## config.mk

```make
export PLATFORM = asap7
export DESIGN_NAME = mul16s_acc_stage
export DESIGN_NICKNAME = d
export VERILOG_FILES = /design/src/rtl/mul16s_acc_stage.sv
export SDC_FILE = /design/constraint.sdc
export NUM_CORES = 1
export LEC_CHECK = 0
export BUFFER_PORTS_ARGS = -buffer_cell BUFx2_ASAP7_75t_R
export CORE_MARGIN = 1
export CORE_UTILIZATION = 40
export CORNER = BC
export CTS_BUF_LIST = BUFx8_ASAP7_75t_R
export CTS_CLUSTER_DIAMETER = 8
export DETAILED_ROUTE_END_ITERATION = 16
export PLACE_DENSITY = 0.65
export SLEW_MARGIN = 20
export SYNTH_ARGS = -nofsm -noshare
export SYNTH_HDL_FRONTEND = slang
export SYNTH_SLANG_ARGS = --single-unit
```

## constraint.sdc

```tcl
# times in ps, capacitances in fF
create_clock -name clock -period 310 [get_ports clock]
set_input_delay 46.5 -clock clock [delete_from_list [all_inputs] [get_ports clock]]
set_output_delay 46.5 -clock clock [all_outputs]
set_load 1 [all_outputs]
```

## src/rtl/mul16s_acc_stage.sv

```systemverilog
// Signed product accumulator: sums 32-bit products into ACC_W-bit groups and holds each group result until it is consumed.
// Optional saturation is enabled by defining MUL16S_ACC_SAT_EN; without it the sum wraps and ovf_o reads 0.
module mul16s_acc_stage #(
  parameter int ACC_W     = 40,
  parameter int MAX_BEATS = 255
) (
  input  logic              clock,
  input  logic              reset,
  input  logic              in_valid,
  output logic              in_ready,
  input  logic [31:0]       prod_i,
  input  logic              in_last,
  output logic              out_valid,
  input  logic              out_ready,
  output logic [ACC_W-1:0]  acc_o,
  output logic [7:0]        cnt_o,
  output logic              trunc_o,
  output logic              ovf_o
);

  typedef enum logic [1:0] {IDLE, ACCUM, HOLD} state_t;

  localparam logic [7:0] MAX_CNT = 8'(MAX_BEATS);

  state_t           state_q, state_d;
  logic [ACC_W-1:0] acc_q, acc_d;
  logic [7:0]       cnt_q, cnt_d;
  logic             trunc_q, trunc_d;
  logic [ACC_W-1:0] prod_ext;
  logic [7:0]       cnt_next;
  logic             accept;
  logic             close;

`ifdef MUL16S_ACC_SAT_EN
  localparam logic [ACC_W-1:0] ACC_MAX = {1'b0, {(ACC_W-1){1'b1}}};
  localparam logic [ACC_W-1:0] ACC_MIN = {1'b1, {(ACC_W-1){1'b0}}};
  logic             ovf_q, ovf_d;
  logic [ACC_W:0]   sum;
  assign ovf_o = ovf_q;
`else
  assign ovf_o = 1'b0;
`endif

  assign prod_ext  = {{(ACC_W-32){prod_i[31]}}, prod_i};
  assign in_ready  = (state_q != HOLD);
  assign out_valid = (state_q == HOLD);
  assign accept    = in_valid && in_ready;
  // The first beat of a group always counts as 1, regardless of the stale count.
  assign cnt_next  = (state_q == IDLE) ? 8'd1 : cnt_q + 8'd1;
  assign close     = in_last || (cnt_next == MAX_CNT);
  assign acc_o     = acc_q;
  assign cnt_o     = cnt_q;
  assign trunc_o   = trunc_q;

  always_comb begin
    state_d = state_q;
    acc_d   = acc_q;
    cnt_d   = cnt_q;
    trunc_d = trunc_q;
`ifdef MUL16S_ACC_SAT_EN
    ovf_d   = ovf_q;
    sum     = {acc_q[ACC_W-1], acc_q} + {prod_ext[ACC_W-1], prod_ext};
`endif
    case (state_q)
      IDLE, ACCUM: begin
        if (accept) begin
          cnt_d   = cnt_next;
          trunc_d = !in_last && (cnt_next == MAX_CNT);
          state_d = close ? HOLD : ACCUM;
          if (state_q == IDLE) begin
            acc_d = prod_ext;
`ifdef MUL16S_ACC_SAT_EN
            ovf_d = 1'b0;
`endif
          end else begin
`ifdef MUL16S_ACC_SAT_EN
            // Top two sum bits disagree exactly when the result leaves the ACC_W range.
            if (sum[ACC_W] != sum[ACC_W-1]) begin
              acc_d = sum[ACC_W] ? ACC_MIN : ACC_MAX;
              ovf_d = 1'b1;
            end else begin
              acc_d = sum[ACC_W-1:0];
            end
`else
            acc_d = acc_q + prod_ext;
`endif
          end
        end
      end
      HOLD: begin
        if (out_ready) state_d = IDLE;
      end
      default: state_d = IDLE;
    endcase
  end

  always_ff @(posedge clock) begin
    if (reset) begin
      state_q <= IDLE;
      acc_q   <= '0;
      cnt_q   <= '0;
      trunc_q <= 1'b0;
`ifdef MUL16S_ACC_SAT_EN
      ovf_q   <= 1'b0;
`endif
    end else begin
      state_q <= state_d;
      acc_q   <= acc_d;
      cnt_q   <= cnt_d;
      trunc_q <= trunc_d;
`ifdef MUL16S_ACC_SAT_EN
      ovf_q   <= ovf_d;
`endif
    end
  end

endmodule

```

==> metrics.csv, run 1 <==
stage,metric,value,unit
logic_synthesis,yosysTopAreaCell,DFFHQNx1,
route,num_vias,7730,
global_routing,grt-ovfl-total,0,
logic_synthesis,ys_top_cells_by_area,"DFFHQNx1 (16%), XNOR2x2 (7.6%), AND2x2 (7.2%)",
die,start_util,0.4066,
clock_tree,cts_max_path_buffers,2,
clock_tree,path_clk_slew,19,ps
timing,worst_pin_slew,117.5,ps
power_and_ir_drop,ir_drop,0.003251,V
die,dieArea,290.8,um2
worst_hold_path,hold_class,primary input to flop,
outcome,outcome,"finished, final reports clean",
logic_synthesis,synthFlopType,DFFHQNx1,
timing,min_period,303.3,ps
logic_synthesis,syn_area,90.64,um2
route,drt_wl_total,2233,um
setup_path,worst-path-stages,13,
timing,timing.slew.headroom,0.6327,
placement,gp_congestion,0.5570,
clock_tree,cts_max_level,2,
logic_synthesis,yosys_warnings,1,
logic_synthesis,synthAdderAreaFrac,0.02397,
logic_synthesis,synth_cells,814,
logic_synthesis,synth_compound_area_frac,0.3293,
logic_synthesis,synth_comb_area_leader,compound AO/OA/AOI/OAI gates,
setup_path,cpMaxStageDelayCell,DFFHQNx1,
layout,postLayoutCoreUtil,0.4514,
route,m4_length,184,um
power_and_ir_drop,p_per_area,10420,nW/um2
power_and_ir_drop,p_leak,68.10,nW
setup_path,crit_buf_inv,2,
logic_synthesis,post_synth.cell_area_avg,0.1114,um2
timing,grt_setup_unrepaired,yes,
route,routed_via_density,7.715,
setup_path,critPathTopFamily,compound AO/OA/AOI/OAI gates,
die,chipWidth,17.05,um
clock_tree,cts_tree,done,
clock_tree,numCtsBuffers,5,
timing,setup_viol,0,
setup_path,crit_arrival,331,ps
route,drt_iter0_markers,182,
global_routing,grt_pass1_vias,6987,
setup_path,critPathMaxStageDelay,43,ps
global_routing,grt_pass1_wl,3438,um
logic_synthesis,synth_nets,852,
setup_path,cp-start-kind,flop,
route,wl_m2,898,um
flow_run,max_cap_violations,0,
logic_synthesis,synthArstFlopShare,0,
setup_path,reg2reg_setup_slack,7,ps
logic_synthesis,synth.distinct_cells,46,
setup_path,critPathCapture,acc_o[34],
logic_synthesis,synth_xor_area_frac,0.09828,
logic_synthesis,yosysSeqAreaShare,0.1641,
timing,hold_viol,0,
clock_tree,root_buffer,BUFx8,
layout,drive_above_1_share,0.4540,
global_routing,globalRouteTotalUtil,0.09230,
route,drtAntennaViolNets,0,
layout,syn_to_final_growth,11.02,%
route,drtPass1Iterations,4,
worst_hold_path,hold_depth,3,
layout,finalNetCount,929,
setup_path,path_cells,INVx2 -> AND2x4 -> FAx1 -> INVx1 -> MAJx2 -> MAJx2 -> AO22x2 -> AO221x1 -> AO21x2 -> AO21x2 -> OR4x1 -> AND4x1 -> AOI211x1,
logic_synthesis,yosysTopAreaCellShare,0.1641,
logic_synthesis,synth-simple-area-share,0.2977,
setup_path,critPathRequiredTime,338,ps
clock_tree,clock-sinks,51,
timing,fin_skew,3.472,ps
route,post-route-drc-count,0,
setup_path,crit_fanout,5,
logic_synthesis,synthTopCellsByCount,"INVx1 (76), AND2x2 (75), AO21x1 (68), NAND2x1 (52), OA21x2 (52)",
timing,maxSlewViolCount,0,
setup_path,r2r_cells,13,
placement,io_buffers,87,
die,core-area,222.9,um2
clock_tree,insertion_delay,41,ps
logic_synthesis,yosysMostFrequentCell,INVx1,
setup_path,end_kind,flop,
setup_path,startpoint,acc_o[0],
timing,fin_crit_sh,0.9784,
die,die_y,17.05,um
placement,dp_hpwl,1687,um
clock_tree,cts_resized,0,
route,wl_per_cell,2.229,um
layout,diodes,0,
die,ios,89,
power_and_ir_drop,finalPower,1.048,mW
route,m3_length,1087,um
global_routing,grt_max_degree,36,
timing,max_freq,3297,MHz
setup_path,r2r_end,acc_o[34],
setup_path,critical_path_class,flop to flop,
setup_path,reg2reg_from,acc_o[0],
die,rows,55,
logic_synthesis,ys_ff_latch,51,
## per-layer routing
layer  part of all wire  global-route usage
M2                 0.40              0.2127
M4                0.082             0.02356
M5                0.028             0.01873
M7                    0                   0
M6                    0                   0
M3                 0.49              0.1911
## tightest hold or removal path, stage by stage
cell      delay (ps)
BUFx2             10
OA21x2            14
AOI211x1           7
## flip-flops by register name, summed over array words and instances (netlist names)
name / flops
acc_o: 40
state_q: 2
cnt_o: 8
trunc_o: 1
## layout make-up
type / instances / area [um2]
Timing Repair Buffer: 118 / 9.171
Clock inverter: 2 / 0.1895
Multi-Input combinational cell: 625 / 67.99
Inverter: 89 / 4.112
Clock buffer: 6 / 1.050
Tap cell: 110 / 3.208
Tie cell: 1 / 0.04374
Fill cell: 1212 / 122.3
Sequential cell: 51 / 14.87
## stage by stage
step                      hold slack, ps  TNS, ps  std cells  setup slack, ps  area [um2]
after detailed placement           47.47   -39.29        992           -11.35       99.22
after global routing               26.13  -0.6187       1002          -0.6187       100.6
after global placement             46.59   -28.11        992           -10.29       99.22
after floorplan                    45.43   -3.311        814           -2.048       90.72
after CTS                          25.02        0       1000            1.334       100.5
final                              26.51        0       1002            6.681       100.6
## worst min-delay path by stage
stage | slack [ps] | start | end
final | 27 | out_ready | state_q[1]
after global routing | 26 | out_ready | state_q[1]
after CTS | 25 | out_ready | state_q[1]
after detailed placement | 47 | acc_o[27] | acc_o[27]
after global placement | 47 | acc_o[27] | acc_o[27]
after floorplan | 45 | acc_o[27] | acc_o[27]
## kinds of logic after synthesis
kind of cell,after synthesis
DFF,51
buffers and inverters,137
adders and majority gates,16
AOI/OAI and AO/OA,258
and+or+nand+nor,296
xor gates and xnor gates,55
other,1
## report_power, final
group | internal, mW | switching [mW] | total (mW) | leakage, nW
Sequential | 0.278 | 0.0382 | 0.316 | 8.25
Clock | 0.0927 | 0.100 | 0.193 | 1.06
Combinational | 0.275 | 0.264 | 0.539 | 58.8
## layout by cell type (no fill, tap or decap), types with 4 or more instances in the layout
cell type / instances
BUFx2: 87
INVx1: 76
AND2x2: 74
AO21x1: 68
NAND2x1: 52
OA21x2: 52
DFFHQNx1: 51
XNOR2x2: 43
OR3x1: 43
AND3x1: 38
OA211x2: 31
BUFx3: 29
AOI21x1: 25
AND4x1: 25
NOR2x1: 20
OR2x2: 19
MAJx2: 15
AO22x1: 13
AO221x1: 13
INVx2: 12
OR4x1: 12
AO32x1: 11
OAI21x1: 8
AOI211x1: 8
OA22x2: 7
XNOR2x1: 6
XOR2x2: 6
BUFx8: 6
AND5x1: 5
AO21x2: 4
NAND3x1: 4
## repair_timing
item | in CTS | in global routing
endpoints found under the setup margin | 0 | 4
setup buffers | 0 | 2
hold buffers | 0 | 0
Note: power is estimated with default switching activity, not from simulation.
==> run 2, diff against run 1 <==
- CTS_BUF_LIST: BUFx8_ASAP7_75t_R -> BUFx16f_ASAP7_75t_R
==> run 2 against run 1 <==
Effect of this change: maximum frequency rose by 0.16%; critical path depth did not move; sequential share of layout area fell by 0.12 points; non-clock buffer count did not move; die area did not move.
==> metrics.csv, run 2 (synthesized netlist as in run 1, its figures left out) <==
stage,metric,value,unit
global_routing,grt_pass1_wl,3430,um
layout,instances_no_fill,1002,
global_routing,grt-ovfl-total,0,
timing,setup_slack,7.162,ps
setup_path,crit_buf_inv,2,
clock_tree,insertion_delay,36,ps
route,post-route-drc-count,0,
timing,maxSlewViolCount,0,
setup_path,reg2reg_setup_slack,7,ps
timing,grt_setup_unrepaired,yes,
layout,stdcell_area,101.5,um2
route,wl_per_cell,2.225,um
clock_tree,path_clk_slew,14,ps
die,ios,89,
clock_tree,clock-sinks,51,
route,drt_wl_total,2229,um
die,core-area,222.9,um2
outcome,outcome,"finished, final reports clean",
worst_hold_path,worstHoldStart,out_ready,
timing,max_freq,3302,MHz
layout,drive_above_1_share,0.4540,
placement,dp.cells,992,
layout,layout_common_cells,"BUFx2 (87), INVx1 (76), AND2x2 (74)",
placement,pre_cts_ws,-11.35,ps
clock_tree,cts_max_level,2,
power_and_ir_drop,finalPower,1.150,mW
placement,postPlaceCellArea,99.22,um2
route,routed_via_density,7.748,
layout,diodes,0,
timing,fin_crit_sh,0.9769,
route,drtPass1Iterations,4,
clock_tree,numCtsBuffers,5,
power_and_ir_drop,ir_drop,0.004396,V
die,start_util,0.4066,
global_routing,grt_max_degree,36,
worst_hold_path,hold_class,primary input to flop,
setup_path,critPathMaxStageDelay,42,ps
power_and_ir_drop,p_per_area,11330,nW/um2
layout,largest_reg_flops,40,
placement,gp_congestion,0.5570,
flow_run,max_cap_violations,0,
setup_path,crit_arrival,324,ps
setup_path,end_kind,flop,
die,rows,55,
layout,finalNetCount,929,
global_routing,grt_pass1_vias,6971,
global_routing,globalRouteTotalUtil,0.09213,
route,drtAntennaViolNets,0,
timing,whs,32.97,ps
placement,io_buffers,87,
setup_path,critical_path_class,flop to flop,
setup_path,cp-start-kind,flop,
placement,dp_hpwl,1687,um
route,drt_iter0_markers,189,
power_and_ir_drop,p_leak,69.11,nW
timing,setup_viol,0,
timing,hold_viol,0,
timing,tns,0,ps
setup_path,crit_fanout,5,
setup_path,critPathRequiredTime,331,ps
setup_path,critPathTopFamily,compound AO/OA/AOI/OAI gates,
layout,syn_to_final_growth,11.95,%
clock_tree,cts_tree,done,
timing,min_period,302.8,ps
timing,worst_pin_slew,116.1,ps
die,chipWidth,17.05,um
layout,final_common_cell,BUFx2,
clock_tree,root_buffer,BUFx16f,
clock_tree,cts_max_path_buffers,2,
setup_path,startpoint,acc_o[0],
setup_path,reg2reg_from,acc_o[0],
timing,fin_skew,3.548,ps
setup_path,path_cells,INVx2 -> AND2x4 -> FAx1 -> INVx1 -> MAJx2 -> MAJx2 -> AO22x2 -> AO221x1 -> AO21x2 -> AO21x2 -> OR4x1 -> AND4x1 -> AOI211x1,
die,dieArea,290.8,um2
layout,postLayoutCoreUtil,0.4552,
clock_tree,hold_buffers,0,
route,num_vias,7763,
timing,timing.slew.headroom,0.6373,
setup_path,cpMaxStageDelayCell,DFFHQNx1,
die,die_y,17.05,um
-- run 2: worst paths after layout --
| path | to | cells past startpoint |
|---|---|---|
| setup / recovery | acc_o[34] | 13 |
| hold / removal | state_q[1] | 3 |
| setup reg to reg | acc_o[34] | 13 |
| hold reg to reg | acc_o[27] | 2 |
-- run 2: area by class of cell --
class | instances | area (um2)
fill | 1207 | 121.5
multi-input combinational | 625 | 67.99
sequential | 51 | 14.87
timing repair buffer | 118 | 9.171
inverter | 89 | 4.112
tap | 110 | 3.208
clock buffer | 6 | 1.925
clock inverter | 2 | 0.1604
tie | 1 | 0.04374
-- run 2: power breakdown --
group | total, mW | internal [mW] | switching (mW) | leakage, nW
Clock | 0.294 | 0.180 | 0.115 | 2.07
Sequential | 0.318 | 0.279 | 0.0382 | 8.25
Combinational | 0.538 | 0.275 | 0.263 | 58.8
-- run 2: per-layer routing --
layer | track usage | vias up | wire length [um]
M7 | 0 | - | 0
M6 | 0 | 0 | 0
M5 | 0.01915 | 0 | 63
M4 | 0.02315 | 64 | 197
M3 | 0.1906 | 422 | 1077
M2 | 0.2124 | 4243 | 890
M1 | - | 3034 | -
-- run 2: repair_timing --
action | in CTS | in global routing
resized for setup | 0 | 0
endpoints found under the setup margin | 0 | 4
setup buffers | 0 | 2
-- run 2: worst reg2reg max path: cells and delay by family (launching register included) --
kind / cells / stage delay, ps
AO/OA/AOI/OAI: 5 / 105
flip-flops: 1 / 42
adder cells (fa/ha/maj): 3 / 64
buffers and inverters: 2 / 22
AND/OR/NAND/NOR: 3 / 55
==> run 3, diff against run 2 <==
- SETUP_SLACK_MARGIN: not set -> 5.0
- clock period: 310 -> 260 ps (I/O delays scaled with it)
==> run 3 against run 2 <==
Effect of this change: the run now ends with negative setup slack unresolved; critical path depth unchanged; sequential share of layout area down 1.4 points; first-iteration DRC count decreased by 15%; clock power increased by 13%; utilization is 4.8 points higher; largest power group unchanged.
==> metrics.csv, run 3 (synthesized netlist as in run 1, its figures left out) <==
stage,metric,value,unit
setup_path,critPathMaxStageDelay,42,ps
route,drtAntennaViolNets,0,
timing,max_freq,3320,MHz
setup_path,end_kind,flop,
route,drtPass1Iterations,4,
clock_tree,cts_max_level,2,
timing,maxSlewViolCount,0,
layout,diodes,0,
layout,final_common_cell,BUFx3,
setup_path,critical_path_class,flop to flop,
setup_path,critPathCapture,acc_o[34],
layout,largest_reg_flops,40,
timing,fin_crit_sh,1.158,
outcome,failed_checks,negative setup slack,
setup_path,path_cells,INVx2 -> AND2x4 -> FAx1 -> INVx1 -> MAJx2 -> MAJx2 -> AO22x2 -> AO221x1 -> AO21x2 -> AO21x2 -> OR4x1 -> AND4x1 -> AOI211x1,
setup_path,crit_fanout,4,
placement,dp_hpwl,1785,um
global_routing,grt_pass1_wl,3608,um
setup_path,r2r_cells,13,
timing,whs,25.51,ps
die,dieArea,290.8,um2
clock_tree,cts_tree,done,
route,routed_via_density,7.333,
power_and_ir_drop,pwr-share-clk,0.229,
timing,setup_viol,25,
power_and_ir_drop,ir_drop,0.004776,V
layout,finalNetCount,1044,
setup_path,startpoint,acc_o[0],
layout,drive_above_1_share,0.5223,
timing,grt_setup_unrepaired,yes,
route,drt_iter0_markers,160,
timing,fin_skew,3.955,ps
clock_tree,insertion_delay,36,ps
setup_path,worst-path-stages,13,
power_and_ir_drop,pwr-share-comb,0.515,
clock_tree,clock-sinks,51,
layout,syn_to_final_growth,23.64,%
placement,io_buffers,87,
setup_path,cpMaxStageDelayCell,DFFHQNx1,
route,post-route-drc-count,0,
placement,pre_cts_ws,-53.39,ps
setup_path,critPathRequiredTime,281,ps
power_and_ir_drop,p_sw,0.5273,mW
global_routing,grt_max_degree,33,
setup_path,reg2reg_from,acc_o[0],
die,ios,89,
setup_path,r2r_end,acc_o[34],
timing,timing.slew.headroom,0.7297,
setup_path,crit_buf_inv,2,
outcome,outcome,"complete, but fails checks",
timing,worst_pin_slew,86.48,ps
clock_tree,root_buffer,BUFx16f,
route,num_vias,8191,
clock_tree,numCtsBuffers,5,
power_and_ir_drop,p_per_area,12950,nW/um2
clock_tree,path_clk_slew,15,ps
clock_tree,cts_max_path_buffers,2,
global_routing,grt_pass1_vias,7606,
setup_path,reg2reg_setup_slack,-41,ps
timing,setup_slack,-41.20,ps
power_and_ir_drop,p_leak,78.94,nW
worst_hold_path,hold_class,primary input to flop,
flow_run,max_cap_violations,0,
die,core-area,222.9,um2
route,wl_per_cell,2.062,um
die,rows,55,
die,die_y,17.05,um
timing,hold_viol,0,
global_routing,globalRouteTotalUtil,0.09584,
setup_path,critPathTopFamily,compound AO/OA/AOI/OAI gates,
power_and_ir_drop,p_seq_frac,0.255,
setup_path,cp-start-kind,flop,
power_and_ir_drop,switching_share,0.3632,
power_and_ir_drop,intPower,0.9244,mW
timing,min_period,301.2,ps
global_routing,grt-ovfl-total,0,
setup_path,crit_arrival,322,ps
route,drt_wl_total,2303,um
layout,layout_common_cells,"BUFx3 (139), BUFx2 (87), INVx1 (75)",
die,start_util,0.4066,
placement,gp_congestion,0.5674,
die,chipWidth,17.05,um
power_and_ir_drop,finalPower,1.452,mW
-- run 3: area by class of cell --
type / count / area [um2]
tap: 110 / 3.208
tie: 1 / 0.04374
inverter: 89 / 4.126
multi-input combinational: 625 / 68.15
sequential: 51 / 14.89
fill: 1273 / 110.9
clock inverter: 3 / 0.5395
timing repair buffer: 233 / 19.52
clock buffer: 5 / 1.604
-- run 3: how the worst min path moves through the flow --
stage | from | end | cells after the start
final | in_last | state_q[0] | 3
after floorplan | prod_i[0] | acc_o[0] | 2
after global placement | cnt_o[5] | cnt_o[5] | 2
after global routing | out_ready | state_q[1] | 3
after CTS | out_ready | state_q[1] | 3
after detailed placement | cnt_o[5] | cnt_o[5] | 2
-- run 3: worst reg2reg max path, stage delays in order (launching register included) --
cell      delay, ps
DFFHQNx1         42
INVx2             8
AND2x4           15
FAx1             19
INVx1            12
MAJx2            21
MAJx2            23
AO22x2           21
AO221x1          23
AO21x2           24
AO21x2           26
OR4x1            29
AND4x1           13
AOI211x1         10
-- run 3: power by group through the flow --
stage | Clock (mW) | Sequential (mW) | Combinational, mW
6_report | 0.333 | 0.370 | 0.748
3_5_place_dp | 0 | 0.379 | 0.732
4_1_cts | 0.334 | 0.370 | 0.742
2_1_floorplan | 0 | 0.368 | 0.550
3_3_place_gp | 0 | 0.379 | 0.729
5_1_grt | 0.343 | 0.373 | 0.778
-- run 3: metal layers --
layer / GRT usage / wire length, um / up-vias
M7: 0 / 0 / -
M6: 0 / 0 / 0
M5: 0.01887 / 63 / 0
M4: 0.02411 / 205 / 68
M3: 0.2012 / 1137 / 424
M2: 0.2184 / 897 / 4436
M1: - / - / 3263
-- run 3: per-stage QoR --
step	instance area, um2	instances	util	TNS (ps)
2_1_floorplan	90.89	814	-	-602.5
3_3_place_gp	108.8	1097	0.4882	-797.6
3_5_place_dp	108.8	1097	0.4882	-817.6
4_1_cts	111.6	1112	0.5007	-476.6
5_1_grt	112.1	1117	0.5027	-662.2
6_report	112.1	1117	0.5027	-474.2
-- run 3: repair_timing --
item | in CTS | in global routing
setup buffers | 8 | 6
hold buffers | 0 | 0
hold endpoints to repair | 0 | 0
setup endpoints to repair | 29 | 33
cloned | 0 | 0
pin swaps | 54 | 22
gates resized for setup | 2 | 2
